Note: the PDK is modified. The flow below ran on ASAP7 with modified .lib files, in which the cells' delays, pin capacitances and power were randomly rescaled. The results are therefore not those of the original ASAP7. The other PDK files (.lef, .gds, wire RC) are unchanged.

$ cat src/rtl/mem_access_arbiter.sv
// Two-port (processor / debug) arbiter and fixed-latency sequencer for a shared single-port data memory.
// Optional macro ARB_ROUND_ROBIN_EN: round-robin on simultaneous requests; otherwise fixed processor priority.
module mem_access_arbiter #(
  parameter int ADDR_W   = 7,
  parameter int DATA_W   = 32,
  parameter int READ_LAT = 1
) (
  input  logic              clock,
  input  logic              reset,
  input  logic              p_req,
  input  logic              p_read_orWrite_L,
  input  logic [ADDR_W-1:0] p_address,
  input  logic [DATA_W-1:0] p_dataIn,
  output logic [DATA_W-1:0] p_dataOut,
  output logic              p_mfc,
  input  logic              d_req,
  input  logic              d_read_orWrite_L,
  input  logic [ADDR_W-1:0] d_address,
  input  logic [DATA_W-1:0] d_dataIn,
  output logic [DATA_W-1:0] d_dataOut,
  output logic              d_mfc,
  output logic [ADDR_W-1:0] mem_address,
  output logic [DATA_W-1:0] mem_dataIn,
  output logic              mem_read_orWrite_L,
  input  logic [DATA_W-1:0] mem_dataOut,
  output logic              owner,
  output logic              busy
);

  typedef enum logic [1:0] {IDLE, ACCESS, WAIT, DONE} state_t;

  localparam logic [1:0] WAIT_LAST = 2'(READ_LAT - 1);

  state_t              state_q, state_d;
  logic                op_rd_q, op_rd_d;
  logic [ADDR_W-1:0]   addr_q, addr_d;
  logic [DATA_W-1:0]   wdata_q, wdata_d;
  logic                owner_q, owner_d;
  logic [1:0]          wait_cnt_q, wait_cnt_d;
  logic                pick_debug;
  logic                capture;

  // Winner select; only consulted in IDLE when at least one request is high.
  always_comb begin
`ifdef ARB_ROUND_ROBIN_EN
    pick_debug = (p_req && d_req) ? ~owner_q : d_req;
`else
    pick_debug = ~p_req;
`endif
  end

  assign capture = (state_q == WAIT) && (wait_cnt_q == 2'd0);

  always_comb begin
    state_d    = state_q;
    op_rd_d    = op_rd_q;
    addr_d     = addr_q;
    wdata_d    = wdata_q;
    owner_d    = owner_q;
    wait_cnt_d = wait_cnt_q;
    case (state_q)
      IDLE: begin
        if (p_req || d_req) begin
          owner_d = pick_debug;
          op_rd_d = pick_debug ? d_read_orWrite_L : p_read_orWrite_L;
          addr_d  = pick_debug ? d_address : p_address;
          wdata_d = pick_debug ? d_dataIn : p_dataIn;
          state_d = ACCESS;
        end
      end
      ACCESS: begin
        if (op_rd_q) begin
          state_d    = WAIT;
          wait_cnt_d = WAIT_LAST;
        end else begin
          state_d = DONE;
        end
      end
      WAIT: begin
        if (wait_cnt_q == 2'd0) begin
          state_d = DONE;
        end else begin
          wait_cnt_d = wait_cnt_q - 2'd1;
        end
      end
      DONE:    state_d = IDLE;
      default: state_d = IDLE;
    endcase
  end

  always_ff @(posedge clock) begin
    if (reset) begin
      state_q    <= IDLE;
      op_rd_q    <= 1'b0;
      addr_q     <= '0;
      wdata_q    <= '0;
      owner_q    <= 1'b1;
      wait_cnt_q <= 2'd0;
    end else begin
      state_q    <= state_d;
      op_rd_q    <= op_rd_d;
      addr_q     <= addr_d;
      wdata_q    <= wdata_d;
      owner_q    <= owner_d;
      wait_cnt_q <= wait_cnt_d;
    end
  end

  // One read-data register per requester; only the owner's is ever loaded.
  for (genvar gi = 0; gi < 2; gi++) begin : g_dout
    logic [DATA_W-1:0] dout_q, dout_d;

    always_comb begin
      dout_d = dout_q;
      if (capture && (owner_q == 1'(gi))) begin
        dout_d = mem_dataOut;
      end
    end

    always_ff @(posedge clock) begin
      if (reset) begin
        dout_q <= '0;
      end else begin
        dout_q <= dout_d;
      end
    end
  end

  assign p_dataOut          = g_dout[0].dout_q;
  assign d_dataOut          = g_dout[1].dout_q;
  assign p_mfc              = (state_q == DONE) && !owner_q;
  assign d_mfc              = (state_q == DONE) && owner_q;
  assign mem_address        = addr_q;
  assign mem_dataIn         = wdata_q;
  assign mem_read_orWrite_L = !((state_q == ACCESS) && !op_rd_q);
  assign owner              = owner_q;
  assign busy               = (state_q != IDLE);

endmodule

$ cat config.mk
export PLATFORM = asap7
export DESIGN_NAME = mem_access_arbiter
export DESIGN_NICKNAME = d
export VERILOG_FILES = /design/src/rtl/mem_access_arbiter.sv
export SDC_FILE = /design/constraint.sdc
export NUM_CORES = 1
export LEC_CHECK = 0
export BUFFER_PORTS_ARGS = -buffer_cell BUFx2_ASAP7_75t_R
export CORE_AREA = 2.5 2.5 17.9 18.1
export CORNER = WC
export DETAILED_ROUTE_END_ITERATION = 12
export DIE_AREA = 0 0 20.4 20.6
export PLACE_DENSITY = 0.7
export SYNTH_ARGS = -nofsm -noshare
export SYNTH_HDL_FRONTEND = slang
export SYNTH_SLANG_ARGS = --single-unit
export WC_NLDM_LIB_FILES = /design/modified/asap7sc7p5t_AO_RVT_SS_nldm_211120.lib /design/modified/asap7sc7p5t_INVBUF_RVT_SS_nldm_220122.lib /design/modified/asap7sc7p5t_OA_RVT_SS_nldm_211120.lib /design/modified/asap7sc7p5t_SIMPLE_RVT_SS_nldm_211120.lib /design/modified/asap7sc7p5t_SEQ_RVT_SS_nldm_220123.lib
$ cat constraint.sdc
# times in ps, capacitances in fF
create_clock -name clock -period 963 [get_ports clock]
set_input_delay 48.15 -clock clock [delete_from_list [all_inputs] [get_ports clock]]
set_output_delay 48.15 -clock clock [all_outputs]
set_load 1 [all_outputs]
$ cat asap7_excerpts/config.mk
# From asap7/config.mk (excerpt)
# The design's config.mk overrides what is set with ?=.
export DONT_USE_CELLS          = *x1p*_ASAP7* *xp*_ASAP7*
export DONT_USE_CELLS          += SDF* ICG*
export IO_PLACER_H             ?= M4
export IO_PLACER_V             ?= M5
export MIN_ROUTING_LAYER       ?= M2
export MIN_CLK_ROUTING_LAYER   ?= M4
export MAX_ROUTING_LAYER       ?= M7
$ cat asap7_excerpts/tech.lef
# From asap7/lef/asap7_tech_1x_201209.lef (excerpt)
LAYER M1
  TYPE ROUTING ;
  DIRECTION VERTICAL ;
  PITCH 0.036 ;
  WIDTH 0.018 ;
END M1
LAYER M2
  TYPE ROUTING ;
  DIRECTION HORIZONTAL ;
  WIDTH 0.018 ;
  PITCH 0.045 0.036 ;
END M2
LAYER M3
  TYPE ROUTING ;
  DIRECTION VERTICAL ;
  PITCH 0.036 ;
  WIDTH 0.018 ;
END M3
LAYER M4
  TYPE ROUTING ;
  DIRECTION HORIZONTAL ;
  PITCH 0.048 ;
  WIDTH 0.024 ;
END M4
LAYER M5
  TYPE ROUTING ;
  DIRECTION VERTICAL ;
  PITCH 0.048 ;
  WIDTH 0.024 ;
END M5
LAYER M6
  TYPE ROUTING ;
  DIRECTION HORIZONTAL ;
  PITCH 0.064 ;
  WIDTH 0.032 ;
END M6
LAYER M7
  TYPE ROUTING ;
  DIRECTION VERTICAL ;
  PITCH 0.064 ;
  WIDTH 0.032 ;
  TYPE ROUTING ;
  DIRECTION VERTICAL ;
END M7
# From asap7/lef/asap7sc7p5t_28_R_1x_220121a.lef (excerpt)
SITE asap7sc7p5t
  CLASS CORE ;
  SIZE 0.054 BY 0.270 ;
END asap7sc7p5t
$ cat asap7_excerpts/setRC.tcl
# From asap7/setRC.tcl (excerpt)
# Resistance in kohm and capacitance in fF, per um of wire. Final timing uses extracted values instead.
set_layer_rc -layer M2 -resistance 4.62311E-02 -capacitance 1.84542E-01
set_layer_rc -layer M3 -resistance 3.63251E-02 -capacitance 1.53955E-01
set_layer_rc -layer M4 -resistance 2.03083E-02 -capacitance 1.89434E-01
set_layer_rc -layer M5 -resistance 1.93005E-02 -capacitance 1.71593E-01
set_layer_rc -layer M6 -resistance 1.18619E-02 -capacitance 1.76146E-01
set_layer_rc -layer M7 -resistance 1.25311E-02 -capacitance 1.47030E-01
set_wire_rc -signal -resistance 3.23151E-02 -capacitance 1.73323E-01
set_wire_rc -clock -resistance 5.13971E-02 -capacitance 1.44549E-01
$ cat asap7_excerpts/modified/cells.lib
/* modified .lib: these are not the original PDK's values */
/* Excerpt of the modified library that the flow read. Cells: for some kinds of gate, the type with
   the most total area after synthesis of run 1. It also covers part of the worst setup path after
   layout of run 1. Some of that path's arcs have their delay table, with only the index points near
   the path's slews and loads. The other tables are samples, cut to their first index points. Units
   and nominal conditions, the same in each file, are given once. Other cells, attributes and tables
   are omitted. */
/* /design/modified/asap7sc7p5t_AO_RVT_SS_nldm_211120.lib (modified) */
library (asap7sc7p5t_AO_RVT_SS_nldm_211120) {
  delay_model : table_lookup;
  capacitive_load_unit (1,ff);
  leakage_power_unit : "1pW";
  time_unit : "1ps";
  voltage_unit : "1V";
  nom_voltage : 0.63;
  lu_table_template (delay_template_7x7_x1) {
    variable_1 : input_net_transition;
    variable_2 : total_output_net_capacitance;
  }
  cell (AOI211x1_ASAP7_75t_R) {
    area : 0.17496;
    leakage_power () {
      value : 1164.2;
    }
    pin (Y) {
      direction : output;
      function : "(!A1 * !B * !C) + (!A2 * !B * !C)";
      timing () {
        related_pin : "A1";
        timing_sense : negative_unate;
        timing_type : combinational;
        cell_rise (delay_template_7x7_x1) {
          index_1 ("5, 10");
          index_2 ("0.72, 1.44, 2.88");
          values ( \
            "25.532, 34.4465, 52.2005", \
            "27.3415, 36.2631, 54.0296" \
          );
        }
      }
    }
    pin (A1) {
      direction : input;
      capacitance : 0.859626;
    }
    pin (A2) {
      direction : input;
      capacitance : 0.952434;
    }
    pin (B) {
      direction : input;
      capacitance : 0.926731;
    }
    pin (C) {
      direction : input;
      capacitance : 1.02198;
    }
  }
}
/* /design/modified/asap7sc7p5t_INVBUF_RVT_SS_nldm_220122.lib (modified) */
library (asap7sc7p5t_INVBUF_RVT_SS_nldm_211120) {
  lu_table_template (delay_template_7x7_x1) {
    variable_1 : input_net_transition;
    variable_2 : total_output_net_capacitance;
  }
  cell (BUFx2_ASAP7_75t_R) {
    area : 0.0729;
    pin (Y) {
      direction : output;
      function : "A";
      timing () {
        related_pin : "A";
        timing_sense : positive_unate;
        timing_type : combinational;
        cell_rise (delay_template_7x7_x1) {
          index_1 ("160, 320");
          index_2 ("23.04, 46.08");
          values ( \
            "175.983, 273.972", \
            "202.632, 301.1" \
          );
        }
      }
    }
    pin (A) {
      direction : input;
      capacitance : 0.68884;
    }
  }
  cell (BUFx3_ASAP7_75t_R) {
    area : 0.08748;
    leakage_power () {
      value : 2291.37;
    }
    pin (Y) {
      direction : output;
      function : "A";
    }
    pin (A) {
      direction : input;
      capacitance : 0.799282;
    }
  }
  cell (INVx1_ASAP7_75t_R) {
    area : 0.04374;
    leakage_power () {
      value : 565.726;
    }
    pin (Y) {
      direction : output;
      function : "!A";
    }
    pin (A) {
      direction : input;
      capacitance : 0.723457;
    }
  }
  cell (INVx2_ASAP7_75t_R) {
    area : 0.05832;
    pin (Y) {
      direction : output;
      function : "!A";
      timing () {
        related_pin : "A";
        timing_sense : negative_unate;
        timing_type : combinational;
        cell_rise (delay_template_7x7_x1) {
          index_1 ("80, 160");
          index_2 ("2.88, 5.76");
          values ( \
            "27.1836, 38.3005", \
            "35.9728, 51.4446" \
          );
        }
      }
    }
    pin (A) {
      direction : input;
      capacitance : 1.3867;
    }
  }
}
/* /design/modified/asap7sc7p5t_OA_RVT_SS_nldm_211120.lib (modified) */
library (asap7sc7p5t_OA_RVT_SS_nldm_211120) {
  lu_table_template (delay_template_7x7_x1) {
    variable_1 : input_net_transition;
    variable_2 : total_output_net_capacitance;
  }
  power_lut_template (power_template_7x7_x1) {
    variable_1 : input_transition_time;
    variable_2 : total_output_net_capacitance;
  }
  cell (OA211x2_ASAP7_75t_R) {
    area : 0.11664;
    leakage_power () {
      value : 1391.73;
    }
    pin (Y) {
      direction : output;
      function : "(A1 * B * C) + (A2 * B * C)";
      timing () {
        related_pin : "A2";
        timing_sense : positive_unate;
        timing_type : combinational;
        cell_rise (delay_template_7x7_x1) {
          index_1 ("160, 320");
          index_2 ("1.44, 2.88");
          values ( \
            "85.333, 93.2817", \
            "107.384, 116.088" \
          );
        }
      }
      internal_power () {
        related_pin : "C";
        when : "(!A1 * A2 * B)";
        rise_power (power_template_7x7_x1) {
          index_1 ("5, 10, 20");
          index_2 ("1.44, 2.88");
          values ( \
            "0.15574, 0.159822", \
            "0.155008, 0.159101", \
            "0.153719, 0.158137" \
          );
        }
      }
    }
    pin (A1) {
      direction : input;
      capacitance : 0.452518;
    }
    pin (A2) {
      direction : input;
      capacitance : 0.481403;
    }
    pin (B) {
      direction : input;
      capacitance : 0.364942;
    }
    pin (C) {
      direction : input;
      capacitance : 0.375156;
    }
  }
}
/* /design/modified/asap7sc7p5t_SIMPLE_RVT_SS_nldm_211120.lib (modified) */
library (asap7sc7p5t_SIMPLE_RVT_SS_nldm_211120) {
  lu_table_template (delay_template_7x7_x1) {
    variable_1 : input_net_transition;
    variable_2 : total_output_net_capacitance;
  }
  power_lut_template (power_template_7x7_x1) {
    variable_1 : input_transition_time;
    variable_2 : total_output_net_capacitance;
  }
  cell (AND3x1_ASAP7_75t_R) {
    area : 0.08748;
    leakage_power () {
      value : 1281.63;
    }
    pin (Y) {
      direction : output;
      function : "(A * B * C)";
      timing () {
        related_pin : "A";
        timing_sense : positive_unate;
        timing_type : combinational;
        cell_rise (delay_template_7x7_x1) {
          index_1 ("5, 10, 20");
          index_2 ("0.72, 1.44");
          values ( \
            "32.0394, 37.8678", \
            "33.2488, 39.0428", \
            "36.021, 41.8321" \
          );
        }
      }
    }
    pin (A) {
      direction : input;
      capacitance : 0.526721;
    }
    pin (B) {
      direction : input;
      capacitance : 0.490688;
    }
    pin (C) {
      direction : input;
      capacitance : 0.489929;
    }
  }
  cell (NAND2x1_ASAP7_75t_R) {
    area : 0.08748;
    leakage_power () {
      value : 968.905;
    }
    pin (Y) {
      direction : output;
      function : "(!A) + (!B)";
      timing () {
        related_pin : "A";
        timing_sense : negative_unate;
        timing_type : combinational;
        cell_rise (delay_template_7x7_x1) {
          index_1 ("5, 10");
          index_2 ("0.72, 1.44");
          values ( \
            "12.3789, 16.3041", \
            "13.7386, 17.6975" \
          );
        }
      }
      internal_power () {
        related_pin : "B";
        rise_power (power_template_7x7_x1) {
          index_1 ("5, 10");
          index_2 ("0.72, 1.44");
          values ( \
            "0.159479, 0.164467", \
            "0.152929, 0.159175" \
          );
        }
      }
    }
    pin (A) {
      direction : input;
      capacitance : 0.832409;
    }
    pin (B) {
      direction : input;
      capacitance : 0.832;
    }
  }
  cell (NOR2x1_ASAP7_75t_R) {
    area : 0.08748;
    leakage_power () {
      value : 946.771;
    }
    pin (Y) {
      direction : output;
      function : "(!A * !B)";
      timing () {
        related_pin : "A";
        timing_sense : negative_unate;
        timing_type : combinational;
        cell_rise (delay_template_7x7_x1) {
          index_1 ("5, 10");
          index_2 ("0.72, 1.44, 2.88");
          values ( \
            "18.5465, 24.7311, 36.9654", \
            "20.7171, 26.9477, 39.2322" \
          );
        }
      }
    }
    pin (A) {
      direction : input;
      capacitance : 1.10944;
    }
    pin (B) {
      direction : input;
      capacitance : 1.12767;
    }
  }
  cell (OR3x1_ASAP7_75t_R) {
    area : 0.08748;
    leakage_power () {
      value : 624.905;
    }
    pin (Y) {
      direction : output;
      function : "(A) + (B) + (C)";
    }
    pin (A) {
      direction : input;
      capacitance : 0.598605;
    }
    pin (B) {
      direction : input;
      capacitance : 0.556884;
    }
    pin (C) {
      direction : input;
      capacitance : 0.557452;
    }
  }
  cell (OR4x2_ASAP7_75t_R) {
    area : 0.11664;
    pin (Y) {
      direction : output;
      function : "(A) + (B) + (C) + (D)";
      timing () {
        related_pin : "A";
        timing_sense : positive_unate;
        timing_type : combinational;
        cell_rise (delay_template_7x7_x1) {
          index_1 ("20, 40");
          index_2 ("23.04, 46.08");
          values ( \
            "85.1051, 149.3", \
            "90.9515, 155.141" \
          );
        }
      }
    }
    pin (A) {
      direction : input;
      capacitance : 0.602121;
    }
    pin (B) {
      direction : input;
      capacitance : 0.553467;
    }
    pin (C) {
      direction : input;
      capacitance : 0.550882;
    }
    pin (D) {
      direction : input;
      capacitance : 0.570381;
    }
  }
  cell (XOR2x2_ASAP7_75t_R) {
    area : 0.16038;
    leakage_power () {
      value : 1744.51;
    }
    pin (Y) {
      direction : output;
      function : "(A * !B) + (!A * B)";
      timing () {
        related_pin : "A";
        timing_sense : positive_unate;
        timing_type : combinational;
        when : "!B";
        cell_rise (delay_template_7x7_x1) {
          index_1 ("5, 10, 20");
          index_2 ("1.44, 2.88, 5.76");
          values ( \
            "22.6776, 26.8692, 34.0913", \
            "23.6776, 27.8602, 35.0772", \
            "25.4001, 29.5826, 36.788" \
          );
        }
      }
    }
    pin (A) {
      direction : input;
      capacitance : 0.974343;
    }
    pin (B) {
      direction : input;
      capacitance : 1.03633;
    }
  }
}
/* /design/modified/asap7sc7p5t_SEQ_RVT_SS_nldm_220123.lib (modified) */
library (asap7sc7p5t_SEQ_RVT_SS_nldm_220123) {
  lu_table_template (delay_template_7x7) {
    variable_1 : input_net_transition;
    variable_2 : total_output_net_capacitance;
  }
  power_lut_template (passive_power_template_7x1) {
    variable_1 : input_transition_time;
  }
  cell (DFFHQNx1_ASAP7_75t_R) {
    area : 0.2916;
    leakage_power () {
      value : 3463.06;
    }
    pin (QN) {
      direction : output;
      function : "IQN";
      timing () {
        related_pin : "CLK";
        timing_sense : non_unate;
        timing_type : rising_edge;
        cell_fall (delay_template_7x7) {
          index_1 ("20, 40, 80, 160");
          index_2 ("5.76, 11.52, 23.04");
          values ( \
            "96.4429, 122.6, 170.585", \
            "102.183, 128.387, 176.329", \
            "111.107, 137.32, 185.265", \
            "123.64, 149.882, 197.827" \
          );
        }
      }
    }
    pin (CLK) {
      direction : input;
      capacitance : 0.410907;
      internal_power () {
        when : "(!D * !QN)";
        fall_power (passive_power_template_7x1) {
          index_1 ("5, 10, 20");
          values ( \
            "0.428737, 0.426739, 0.422847" \
          );
        }
      }
    }
    pin (D) {
      direction : input;
      capacitance : 0.482748;
    }
    ff (IQN,IQNN) {
      clocked_on : "CLK";
      next_state : "!D";
    }
  }
}
Results with the modified .lib:
==> Word-level counts from Yosys, hierarchy flattened <==
Cells that the tools add are included.
{ "totals": {"register_bits": 109, "in_bits": 116, "out_inout_bits": 108, "elab_cells": 45} }
{ "op_classes": {"n_addsub": 1, "eq_ne": 7, "n_mux": 10, "bitwise_logic": 2, "reduce_logical": 17} }
{ "ops": {"columns": ["operator", "n"], "rows": [
  ["$mux 32", 1],
  ["$mux 2", 4],
  ["$pmux 2 s4", 1],
  ["$mux 7", 1],
  ["$logic_and 1x1->1", 6],
  ["$ne 2x2->1 const B", 3],
  ["$eq 2x2->1 const B", 2],
  ["$logic_not 2->1", 2],
  ["$pmux 2 s2", 1],
  ["$reduce_and 2->1", 2],
  ["$reduce_bool 2->1", 2],
  ["$logic_not 1->1", 3],
  ["$reduce_and 3->1", 1],
  ["$eq 2x1->1 const B", 1],
  ["$mux 1", 2],
  ["$ne 2x1->1 const B", 1],
  ["$not 1->1", 2],
  ["$sub 2x1->2 const B", 1],
  ["$logic_or 1x1->1", 1]
]} }

==> Longest topological paths before layout <==
Gate-level depths: netlist of run 1.
{ "logic_depth": {"ltp_word": 3, "mapped_depth": 7, "depth_no_buf": 4} }

==> Worst setup path after synthesis of run 1 <==
OpenSTA, ideal clock, no wires.
{ "synth_timing": {"path_kind": "register to register", "startpoint": "register state_q[0]", "endpoint": "register g_dout[0].dout_q[22] (netlist: p_dataOut[22])", "setup_time_ps": 23.2, "arrival_time_ps": 386.4, "t_required_ps": 939.8, "slack_ps": 553.4, "stages_incl_launch_ff": 8, "n_path_buf": 3, "period_less_slack_ps": 409.6, "path_cell_list": "DFFHQNx1 INVx2 OR4x2 BUFx12f BUFx12f NAND2x1 OA211x2 BUFx6f"} }
{ "synth_via": {"elab_chain_cells": 3} }
{ "synth_lines": {"columns": ["element", "line_no", "text"], "rows": [
  ["start, declared", "34", "state_t state_q, state_d;"],
  ["start signal, assigned", "100", "state_q <= state_d;"],
  ["$eq 2x2->1", "52", "assign capture = (state_q == WAIT) && (wait_cnt_q == 2'd0);"],
  ["$logic_and 1x1->1", "52", null],
  ["$logic_and 1x1->1", "115", "if (capture && (owner_q == 1'(gi))) begin"],
  ["end signal, assigned", "124", "dout_q <= dout_d;"],
  ["end, declared", "111", "logic [DATA_W-1:0] dout_q, dout_d;"]
]} }
Every way passes these cells.
A chain may end at the register's enable or synchronous reset.

==> Final worst setup path of run 1 <==
{ "layout_timing": {"startpoint": "register state_q[0]", "endpoint": "register g_dout[0].dout_q[1] (netlist: p_dataOut[1])"} }
The elaborated chain is that of the path after synthesis.

==> Cells and area after synthesis of run 1, for the excerpt's cell types <==
{ "synth_cell_usage": {"columns": ["cell", "n", "total_area_um2"], "rows": [
  ["DFFHQNx1", 109, 31.784],
  ["OA211x2", 104, 12.131],
  ["NAND2x1", 105, 9.185],
  ["AOI211x1", 41, 7.173],
  ["INVx1", 151, 6.605],
  ["BUFx3", 55, 4.811],
  ["BUFx2", 20, 1.458],
  ["OR3x1", 4, 0.350],
  ["AND3x1", 3, 0.262],
  ["XOR2x2", 1, 0.160],
  ["INVx2", 2, 0.117],
  ["OR4x2", 1, 0.117],
  ["NOR2x1", 1, 0.087],
  ["types not in the excerpt (10)", 45, 7.625],
  ["all cells", 642, 81.867]
]} }

==> Slew, load and delay along the final worst setup path of run 1 <==
Extracted parasitics: loads include the wires, and delays are computed at the effective capacitance, not at the whole load.
{ "layout_path_start": {"path_kind": "register to register", "launch_clock_arrival_ps": 139.8} }
{ "layout_path_arcs": {"columns": ["cell", "pins", "edge_in_out", "wire_delay_in_ps", "input_transition_ps", "output_load_fF", "arc_delay_ps", "t_out_ps"], "rows": [
  ["DFFHQNx1", "CLK->QN", "rise->fall", 0.0, 59.2, 7.18, 112.7, 252.5],
  ["INVx2", "A->Y", "fall->rise", 0.4, 82.2, 3.83, 31.0, 283.9],
  ["OR4x2", "A->Y", "rise->rise", 0.3, 38.9, 25.56, 89.9, 374.1],
  ["BUFx2", "A->Y", "rise->rise", 5.5, 179.1, 26.57, 187.8, 567.4],
  ["OA211x2", "A2->Y", "rise->rise", 13.1, 280.0, 0.75, 97.8, 678.2]
]} }
{ "layout_capture": {"arrival_time_ps": 678.3, "t_required_ps": 1082.9, "slack_ps": 404.6} }

Results with the modified .lib:
==> results of run 1 <==
-- state kept, by name, indices dropped and copies added, names as in the netlist --
signal and cells:
state_q 2, owner 1, d_dataOut 32, p_dataOut 32
mem_address 7, mem_dataIn 32, op_rd_q 1, wait_cnt_q 2
-- layout make-up --
class                      count  share of cell area [%]
clock inverter                 2                   0.173
timing repair buffer         367                    26.5
inverter                     153                    6.63
multi-input combinational    273                    30.4
sequential                   109                    31.4
tap                          114                    3.28
clock buffer                  14                    1.67
-- worst reg2reg max path, stage by stage, from the launching register on --
cell and delay (ps):
DFFHQNx1 113, INVx2 31, OR4x2 90, BUFx2 193, OA211x2 111
-- how the worst max path moves through the flow --
stage | from | endpoint | slack [ps] | cells past startpoint
finish | state_q[0] | p_dataOut[1] | 405 | 4
global route | state_q[0] | p_dataOut[1] | 377 | 4
CTS | state_q[0] | p_dataOut[3] | 402 | 4
detailed placement | p_req | mem_dataIn[1] | 388 | 4
global placement | p_req | mem_dataIn[5] | 397 | 4
floorplan | state_q[0] | p_dataOut[22] | 553 | 7
-- stage by stage --
step | utilization [%] | setup WS (ps)
6_report | 43.0 | 405
5_1_grt | 43.0 | 377
4_1_cts | 42.3 | 402
3_5_place_dp | 37.9 | 388
3_3_place_gp | 37.9 | 397
2_1_floorplan | - | 553
-- per-layer routing --
layer  vias up  part of all wire [%]  track usage [%]  routed length, µm
M7           -                     0                0                  0
M6           0                     0                0                  0
M5           0                   5.3             1.93                109
M4          99                    19             5.50                394
M3         410                    38             9.12                781
M2        3088                    38             11.9                784
M1        2525                     -                -                  -
-- layout by cell type (no fill, tap or decap) --
master,n
NOR2x1,1
OR4x1,2
INVx1,151
OA21x2,2
AO21x1,3
BUFx2,364
BUFx3,2
AOI211x1,41
AO32x1,1
AND2x4,1
BUFx5,2
OA211x2,104
XOR2x2,1
BUFx10,3
DFFHQNx1,109
AND4x1,1
OAI21x1,1
BUFx4,10
AND2x2,2
INVx4,2
OR3x1,4
NAND2x1,105
AND3x1,3
OR4x2,1
INVx2,2
-- cells by family (layout without fill, tap and decap cells) --
kind of cell | count (synthesis) | in the layout | share of synthesized area, %
DFF | 109 | 109 | 38.8
and+or+nand+nor | 120 | 120 | 13.0
buffers and inverters | 260 | 536 | 23.6
xor gates and xnor gates | 1 | 1 | 0.196
AOI/OAI and AO/OA | 152 | 152 | 24.4
-- what timing repair did --
item,CTS,global route
endpoints found under the setup margin,0,0
setup buffers,0,0
hold endpoints to repair,105,37
gates resized for setup,0,0
hold buffers,115,22
-- power by group --
| group | switching, W | internal (W) |
|---|---|---|
| Clock | 0.0000338 | 0.0000266 |
| Combinational | 0.0000427 | 0.0000526 |
| Sequential | 0.0000111 | 0.000122 |
==> out/summary.txt, run 1 <==
CP bufs+invs = 2
Placed Instances = 879
Most frequent cells after synthesis = INVx1, DFFHQNx1, NAND2x1
R2R Path Start = state_q[0]
Gr usage total = 5.69%
Design Area, Final = 101 µm²
DRC = 0
Worst flop-to-flop path endpoint = p_dataOut[1]
Largest delay contributor family on the critical path = buffers and inverters
Core ar. = 236 µm²
Post-synthesis cell type count = 23
Syn Nets = 758
Sink Count = 109
First-pass DRT Iterations = 3
CP cell instances = INVx2 > OR4x2 > BUFx2 > OA211x2
CP max-delay cell = BUFx2
Max cap viols = 0
Dominant cells by area after synthesis = DFFHQNx1, OA211x2, NAND2x1
Total Wirelength = 2070 µm
Critical Path Max Stage Delay = 188 ps
Endpoints failing hold = 0
Gr ovfl total = 0
DIE WIDTH = 20.4 µm
Crit path DAT = 678 ps
GP Congestion = 0.539
Critical Path Fanout Max = 33
FF+latch area = 31.8 µm²
Mapped cell area = 81.9 µm²
Final setup vio count = 0
Crit end category = register
Vias in the first global route = 5691
Fraction of registers with async set/reset = 0%
Number of cells on the worst reg-to-reg path = 4
Share of cells above drive strength 1 = 54.0%
Vias per Instance = 5.93
First-pass GRT wire length = 3090 µm
Mean area per synthesized cell = 0.128 µm²
CP startpoint kind = register
Area share of the largest cell type after synthesis = 38.8%
Max Slew Vio Count = 0
Area post-placement = 89.5 µm²
Flops & latches, synth = 109
Main synth FF type = DFFHQNx1
Final HPWL DP = 1520 µm
Port buffer count = 223
Root buffer cell = BUFx4
Tot Pwr = 0.000290 W
Cell Pwr Density = 2860 nW/µm²
HP Class = in -> reg
Vias = 6122
Critical Path RT = 1083 ps
Fillers = 1111
Sequential fraction of the synthesis area = 38.8%
Initial Util = 34.7%
Height of the die = 20.6 µm
DR WL/cell = 2.01 µm
Hold WS = 11.7 ps
H-Tree Depth = 3
Multi-input gate area = 30.8 µm²
HP Start = mem_dataOut[20]
CTS tree = built
Cells after synthesis = 642
Die area = 420 µm²
Hold endpoint = d_dataOut[20]
Critical path class = reg -> reg
TritonCTS Buffers = 9
Fin cells = 1032
Reg2Reg Setup Slack = 405 ps
Top Ports = 224
Clk buf depth = 2
Peak VDD IR = 0.728 mV
Iter 0 DRT Violations = 172
Clk Latency, worst-skew pair = 141 ps
FMAX = 1790 MHz
Crit share post-route = 58.0%
Final min period = 558 ps
Hold path depth = 3
RSZ-0062 raised after global routing = no
Dominant cell type by area after synthesis = DFFHQNx1
Setup TNS = 0 ps
Count leader, synth = INVx1
Worst Skew = 11.1 ps
Antenna viol nets, final = 0
Fin nets = 1029
Antenna diodes = 0
Actual slew at the worst max-slew pin = 280 ps
FP Rows = 57
Largest net degree at the start of global routing = 65
Outcome = completed
Rel. slew slack = 12.5%
P_leak = 1100 nW
Area growth, synth to finish = 23.8%
Clock transition at path regs = 59 ps
YS warnings = 1
No activity file was read; power rests on OpenSTA's default activity.
==> run 2, diff against run 1 <==
--- a/config.mk
+++ b/config.mk
@@ -5,11 +5,12 @@
 export SDC_FILE = /design/constraint.sdc
 export NUM_CORES = 1
 export LEC_CHECK = 0
+export ABC_AREA = 1
 export BUFFER_PORTS_ARGS = -buffer_cell BUFx2_ASAP7_75t_R
-export CORE_AREA = 2.5 2.5 17.9 18.1
+export CORE_AREA = 2.5 2.5 19.4 19.6
 export CORNER = WC
 export DETAILED_ROUTE_END_ITERATION = 12
-export DIE_AREA = 0 0 20.4 20.6
+export DIE_AREA = 0 0 21.9 22.1
 export PLACE_DENSITY = 0.7
 export SYNTH_ARGS = -nofsm -noshare
 export SYNTH_HDL_FRONTEND = slang
==> constraint.sdc (replaced) <==
# times in ps, capacitances in fF
create_clock -name clock -period 500 [get_ports clock]
set_input_delay 25 -clock clock [delete_from_list [all_inputs] [get_ports clock]]
set_output_delay 25 -clock clock [all_outputs]
set_load 1 [all_outputs]
Results with the modified .lib:
==> run 2 against run 1 <==
Sequential cell count did not move; global-route usage grew 0.78 points; cell count increased by 50%; die area is 15% higher.
==> out/summary.txt, run 2 <==
Outcome = completed
RSZ-0062 raised after global routing = no
Fraction of registers with async set/reset = 0% (unchanged)
Gr usage total = 6.47% (+0.78 points)
Crit end category = register
Area share of the largest cell type after synthesis = 32.5% (-6.4 points)
Setup TNS = 0 ps (unchanged)
Fillers = 1330 (+20%)
Root buffer cell = BUFx4
Critical path class = reg -> reg
Clock transition at path regs = 66 ps (+7 ps)
Sequential fraction of the synthesis area = 32.5% (-6.4 points)
Commonest cells after routing, fill and taps aside = BUFx2, INVx1, NAND2x1, DFFHQNx1, NAND3x1
Largest net degree at the start of global routing = 83 (+28%)
Top Ports = 224 (unchanged)
First-pass DRT Iterations = 4 (+1)
Sink Count = 109 (unchanged)
Syn Nets = 1025 (+35%)
HP Class = in -> reg
Count leader, synth = INVx1
Post-synthesis cell type count = 17 (-26%)
Dominant cells by area after synthesis = DFFHQNx1, NAND2x1, NAND3x1
Cell Pwr Density = 4040 nW/µm² (+41%)
Peak VDD IR = 1.10 mV (+52%)
Final min period = 448 ps (-110 ps)
First-pass GRT wire length = 4000 µm (+30%)
Total Wirelength = 2730 µm (+32%)
Clk Latency, worst-skew pair = 144 ps (+4 ps)
Gr ovfl total = 0 (unchanged)
Final HPWL DP = 1800 µm (+19%)
Cells after synthesis = 909 (+42%)
Antenna viol nets, final = 0 (unchanged)
GP Congestion = 0.522 (-3.1%)
Core ar. = 282 µm² (+19%)
Die area = 484 µm² (+15%)
Share of cells above drive strength 1 = 42.5% (-12 points)
Fin nets = 1530 (+49%)
Antenna diodes = 0 (unchanged)
Max cap viols = 0 (unchanged)
Combinational power share = 36.5% (+3.4 points)
Max Slew Vio Count = 0 (unchanged)
P_leak = 1380 nW (+26%)
H-Tree Depth = 3 (unchanged)
Mapped cell area = 97.9 µm² (+20%)
FP Rows = 62 (+8.8%)
Initial Util = 34.7% (about the same)
Critical Path Fanout Max = 32 (-3.0%)
Actual slew at the worst max-slew pin = 231 ps (-48.9 ps)
CP startpoint kind = register
Register share of total power = 41.8% (-4.3 points)
Commonest non-fill, non-tap cell in the layout = BUFx2
Area growth, synth to finish = 41.8%
Clk buf depth = 2 (unchanged)
Crit path DAT = 576 ps (-102 ps)
DR WL/cell = 1.77 µm (-12%)
Port buffer count = 223 (unchanged)
Compound-cell area share of the yosys netlist = 5.06% (-19 points)
Flops & latches, synth = 109 (unchanged)
Dominant cell type by area after synthesis = DFFHQNx1
Most frequent cells after synthesis = INVx1, NAND2x1, DFFHQNx1
Hold path depth = 7 (+4)
Vias = 8303 (+36%)
Main synth FF type = DFFHQNx1
Fin util = 49.2% (+6.3 points)
Adder-cell share of the synthesized area = 0% (unchanged)
Crit share post-route = 89.6% (+32 points)
YS warnings = 1 (unchanged)
Clock power frac = 21.7% (+0.9 points)
Combinational family with the most area after synthesis = simple AND/OR/NAND/NOR gates
Critical Path RT = 628 ps (-455 ps)
Pint = 0.000363 W (+80%)
Final setup vio count = 0 (unchanged)
Endpoints failing hold = 0 (unchanged)
FMAX = 2230 MHz (+25%)
DRC = 0 (unchanged)
Number of cells on the worst reg-to-reg path = 9 (+5)
Simple-Gate Fraction of Synth Area = 42.2% (+29 points)
Iter 0 DRT Violations = 164 (-4.7%)
Cells resized by post-CTS repair = 0 (unchanged)
DIE WIDTH = 21.9 µm (+7.4%)
CTS tree = built
Net Sw Power = 0.000196 W (+120%)
Height of the die = 22.1 µm (+7.3%)
Vias per Instance = 5.38 (-9.3%)
TritonCTS Buffers = 9 (unchanged)
Mean area per synthesized cell = 0.108 µm² (-16%)
Worst Skew = 10.5 ps (-0.595 ps)
Xor and xnor area share after synthesis = 0% (-0.20 points)
Rel. slew slack = 27.8% (+15 points)
Sw frac = 34.9% (+4.7 points)
Vias in the first global route = 7847 (+38%)
[run 2: cell count changes in the layout (fill, tap and decap cells not counted), moves of 3 or more]
cell	previous run	this run
AOI211x1	41	0
NAND2x2	0	3
BUFx2	364	525
OAI21x1	1	41
INVx2	2	43
OA211x2	104	0
NAND3x1	0	107
INVx1	151	295
INVx5	0	4
AND3x1	3	0
BUFx6f	0	5
NAND2x1	105	257
[run 2: kinds of logic after synthesis]
| logic type | after synthesis |
|---|---|
| AND/OR/NAND/NOR | 376 |
| buffers and inverters | 381 |
| AO/OA/AOI/OAI | 43 |
| flip-flops | 109 |
[run 2: repair_timing]
action | CTS | global route
hold buffers | 252 | 50
setup buffers | 0 | 0
hold endpoints to repair | 108 | 15
[run 2: per-stage QoR]
stage | hold WS, ps | setup slack (ps) | area [µm²] | total power [W] | instances
6_report | 7.27 | 51.9 | 139 | 0.000560 | 1543
5_1_grt | 0.759 | 26.4 | 139 | 0.000583 | 1543
4_1_cts | -54.5 | 55.5 | 135 | 0.000555 | 1493
2_1_floorplan | 41.4 | 160 | 97.9 | 0.000360 | 909
3_3_place_gp | 88.1 | 93.9 | 115 | 0.000402 | 1225
3_5_place_dp | 88.4 | 83.6 | 115 | 0.000402 | 1225
[run 2: critical path: stages (launching register included)]
cell      delay (ps)
DFFHQNx1         107
INVx1             20
NAND2x1           26
INVx2             28
NAND3x2           41
INVx2             74
NAND2x1           39
NAND3x1           15
BUFx2             46
INVx1             10
[run 2: cell type report]
type | count | area [µm²] | area share [%]
Sequential cell | 109 | 31.8 | 22.9
Tap cell | 124 | 3.62 | 2.60
Clock inverter | 5 | 0.481 | 0.347
Timing Repair Buffer | 534 | 39.6 | 28.5
Multi-Input combinational cell | 419 | 46.2 | 33.3
Inverter | 341 | 15.7 | 11.3
Clock buffer | 11 | 1.44 | 1.04
[run 2: routing by layer]
metal  up-vias  global-route usage [%]  routed length [µm]
M7           -                       0                   0
M6           0                       0                   0
M5           0                    1.80                 114
M4         107                    4.77                 410
M3         485                    12.0                1190
M2        4197                    13.2                1020
M1        3514                       -                   -
[run 2: power by group through the flow]
stage,Clock (W),Combinational [W],Sequential [W]
final,0.000122,0.000205,0.000234
after detailed placement,0,0.000161,0.000241
after CTS,0.000125,0.000196,0.000234
after global placement,0,0.000160,0.000242
after global routing,0.000131,0.000217,0.000235
after floorplan,0,0.000120,0.000240
[run 2: path summary, 6_finish.rpt]
check / startpoint / endpoint / slack, ps
worst max-delay path: state_q[1] / d_dataOut[28] / 52
worst min-delay path: mem_dataOut[3] / d_dataOut[3] / 7
worst max register to register: state_q[1] / d_dataOut[28] / 52
worst min register to register: d_dataOut[22] / d_dataOut[22] / 88
==> run 3, diff against run 2 <==
--- a/config.mk
+++ b/config.mk
@@ -5,13 +5,14 @@
 export SDC_FILE = /design/constraint.sdc
 export NUM_CORES = 1
 export LEC_CHECK = 0
-export ABC_AREA = 1
+export ABC_AREA = 0
 export BUFFER_PORTS_ARGS = -buffer_cell BUFx2_ASAP7_75t_R
-export CORE_AREA = 2.5 2.5 19.4 19.6
+export CAP_MARGIN = 20
+export CORE_AREA = 2.5 2.5 17.9 18.1
 export CORNER = WC
 export DETAILED_ROUTE_END_ITERATION = 12
-export DIE_AREA = 0 0 21.9 22.1
-export PLACE_DENSITY = 0.7
+export DIE_AREA = 0 0 20.4 20.6
+export PLACE_DENSITY = 0.72
 export SYNTH_ARGS = -nofsm -noshare
 export SYNTH_HDL_FRONTEND = slang
 export SYNTH_SLANG_ARGS = --single-unit
Results with the modified .lib:
==> run 3 against run 2 <==
Sequential share of layout area grew 6.4 points; global-route usage shrank 0.33 points; clock power shrank 11%; power grew 1.1%; register-to-register slack lost 29 ps.
==> out/summary.txt, run 3 (synthesis results as in run 1) <==
Core ar. = 236 µm² (-16%)
TritonCTS Buffers = 9 (unchanged)
FF+latch area = 31.8 µm² (unchanged)
Vias = 6766 (-19%)
Largest net degree at the start of global routing = 80 (-3.6%)
Share of cells above drive strength 1 = 58.4% (+16 points)
Outcome = completed
Reg2Reg Setup Slack = 23 ps (-29 ps)
Vias in the first global route = 6235 (-21%)
GP Congestion = 0.546 (+4.6%)
Antenna viol nets, final = 0 (unchanged)
Endpoints failing hold = 0 (unchanged)
Port buffer count = 223 (unchanged)
Tot Pwr = 0.000566 W (+1.1%)
Top Ports = 224 (unchanged)
Iter 0 DRT Violations = 186 (+13%)
Largest delay contributor family on the critical path = compound AO/OA/AOI/OAI gates
Commonest non-fill, non-tap cell in the layout = BUFx2
H-Tree Depth = 3 (unchanged)
CP max-delay cell = DFFHQNx1
CTS tree = built
FMAX = 2100 MHz (-6.1%)
Setup TNS = 0 ps (unchanged)
Height of the die = 20.6 µm (-6.8%)
Antenna diodes = 0 (unchanged)
Max Slew Vio Count = 0 (unchanged)
Sw frac = 31.0% (-3.9 points)
Total Wirelength = 2330 µm (-15%)
Combinational power share = 35.4% (-1.1 points)
RSZ-0062 raised after global routing = no
Critical Path Max Stage Delay = 113 ps (+6 ps)
Crit share post-route = 95.5% (+5.8 points)
Critical Path RT = 621 ps (-8 ps)
FP Rows = 57 (-8.1%)
Actual slew at the worst max-slew pin = 246 ps (+15.1 ps)
Die area = 420 µm² (-13%)
DRC = 0 (unchanged)
CP cell instances = AND2x4 > OA21x2 > OA211x2 > BUFx2 > AOI211x1 > BUFx2
Max cap viols = 0 (unchanged)
Gr usage total = 6.14% (-0.33 points)
Clock transition at path regs = 60 ps (-6 ps)
Fillers = 1063 (-20%)
CP startpoint kind = register
Wire length on M2 = 795 µm (-22%)
Cell Pwr Density = 5220 nW/µm² (+29%)
Register share of total power = 45.3% (+3.5 points)
Gr ovfl total = 0 (unchanged)
Crit path top cell by count = BUFx2
HP Class = in -> reg
Critical path class = reg -> reg
Crit end category = register
Crit path DAT = 598 ps (+22 ps)
Final min period = 477 ps (+29.2 ps)
Cells resized by post-CTS repair = 0 (unchanged)
Sink Count = 109 (unchanged)
Vias per Instance = 6.00 (+11%)
Commonest cells after routing, fill and taps aside = BUFx2, INVx1, DFFHQNx1, NAND2x1, OA211x2
Pint = 0.000389 W (+7.2%)
Critical Path Fanout Max = 20 (-38%)
Routed wl M3 = 967 µm (-19%)
Worst Skew = 11.1 ps (+0.554 ps)
Initial Util = 34.7% (about the same)
DIE WIDTH = 20.4 µm (-6.8%)
Peak VDD IR = 1.44 mV (+31%)
Clock power frac = 19.3% (-2.4 points)
Multi-input gate area = 30.9 µm² (-33%)
Rel. slew slack = 23.1% (-4.7 points)
First-pass GRT wire length = 3320 µm (-17%)
Clk Latency, worst-skew pair = 140 ps (-4 ps)
Post-CTS Setup Bufs = 0 (unchanged)
Clk buf depth = 2 (unchanged)
Final setup vio count = 0 (unchanged)
Root buffer cell = BUFx4
First-pass DRT Iterations = 4 (unchanged)
CP bufs+invs = 2 (-3)
Final HPWL DP = 1530 µm (-15%)
P_leak = 1180 nW (-15%)
Fin nets = 1125 (-26%)
Routed wl M4 = 464 µm (+13%)
DR WL/cell = 2.06 µm (+16%)
Area growth, synth to finish = 32.5%
Net Sw Power = 0.000176 W (-10%)
run 3: cell types whose count changed in the layout (fill, tap and decap cells not counted), moves of 3 or more:
cell      change
AND3x1        +3
AOI211x1     +41
BUFx2        -70
INVx1       -144
INVx2        -41
INVx5         -4
NAND2x1     -152
NAND2x2       -3
NAND3x1     -107
OA211x2     +104
OA21x2        +3
OAI21x1      -40
run 3: area by class of cell:
type                    count  share of cell area [%]
multi-input cells         274                    28.5
repair buffers            462                    31.4
clock inverters             1                  0.0672
well taps                 114                    3.06
inverters                 153                    6.20
clock buffers              15                    1.47
flip-flops and latches    109                    29.3
run 3: final timing paths:
path / start / endpoint / cells after the start
setup / recovery: state_q[0] / mem_dataIn[27] / 6
hold / removal: reset / state_q[1] / 3
setup reg to reg: state_q[0] / mem_dataIn[27] / 6
hold reg to reg: mem_address[5] / mem_address[5] / 1
run 3: power by group through the flow:
stage | logic [W] | clock network, W | registers, W
6_report | 0.000200 | 0.000109 | 0.000257
3_3_place_gp | 0.000163 | 0 | 0.000265
3_5_place_dp | 0.000164 | 0 | 0.000264
4_1_cts | 0.000193 | 0.000111 | 0.000256
5_1_grt | 0.000212 | 0.000117 | 0.000259
2_1_floorplan | 0.000142 | 0 | 0.000262
run 3: timing repair:
item,in CTS,in global routing
setup endpoints to repair,0,21
hold endpoints to repair,106,41
hold buffers,182,49
run 3: stage by stage:
step                hold slack (ps)  utilization (%)  setup WS [ps]  instance area, µm²  cells
floorplan                      71.2                -           90.4                81.9    642
global placement               84.4             38.1           72.9                89.9    880
detailed placement             84.2             38.1           70.8                89.9    880
CTS                           -43.0             44.4           18.2                 105   1078
global route                   7.43             46.0           5.02                 108   1128
finish                         7.20             46.0           22.7                 108   1128
run 3: routing by layer:
metal,up-vias,part of all wire [%],track usage (%)
M2,3429,34,12.5
M7,-,0,0
M4,99,20,5.91
M6,0,0,0
M1,2719,-,-
M3,519,42,10.2
M5,0,4.3,2.04
run 3: worst min-delay path: stages:
cell    delay [ps]
BUFx3           27
INVx2           51
AND2x2          64
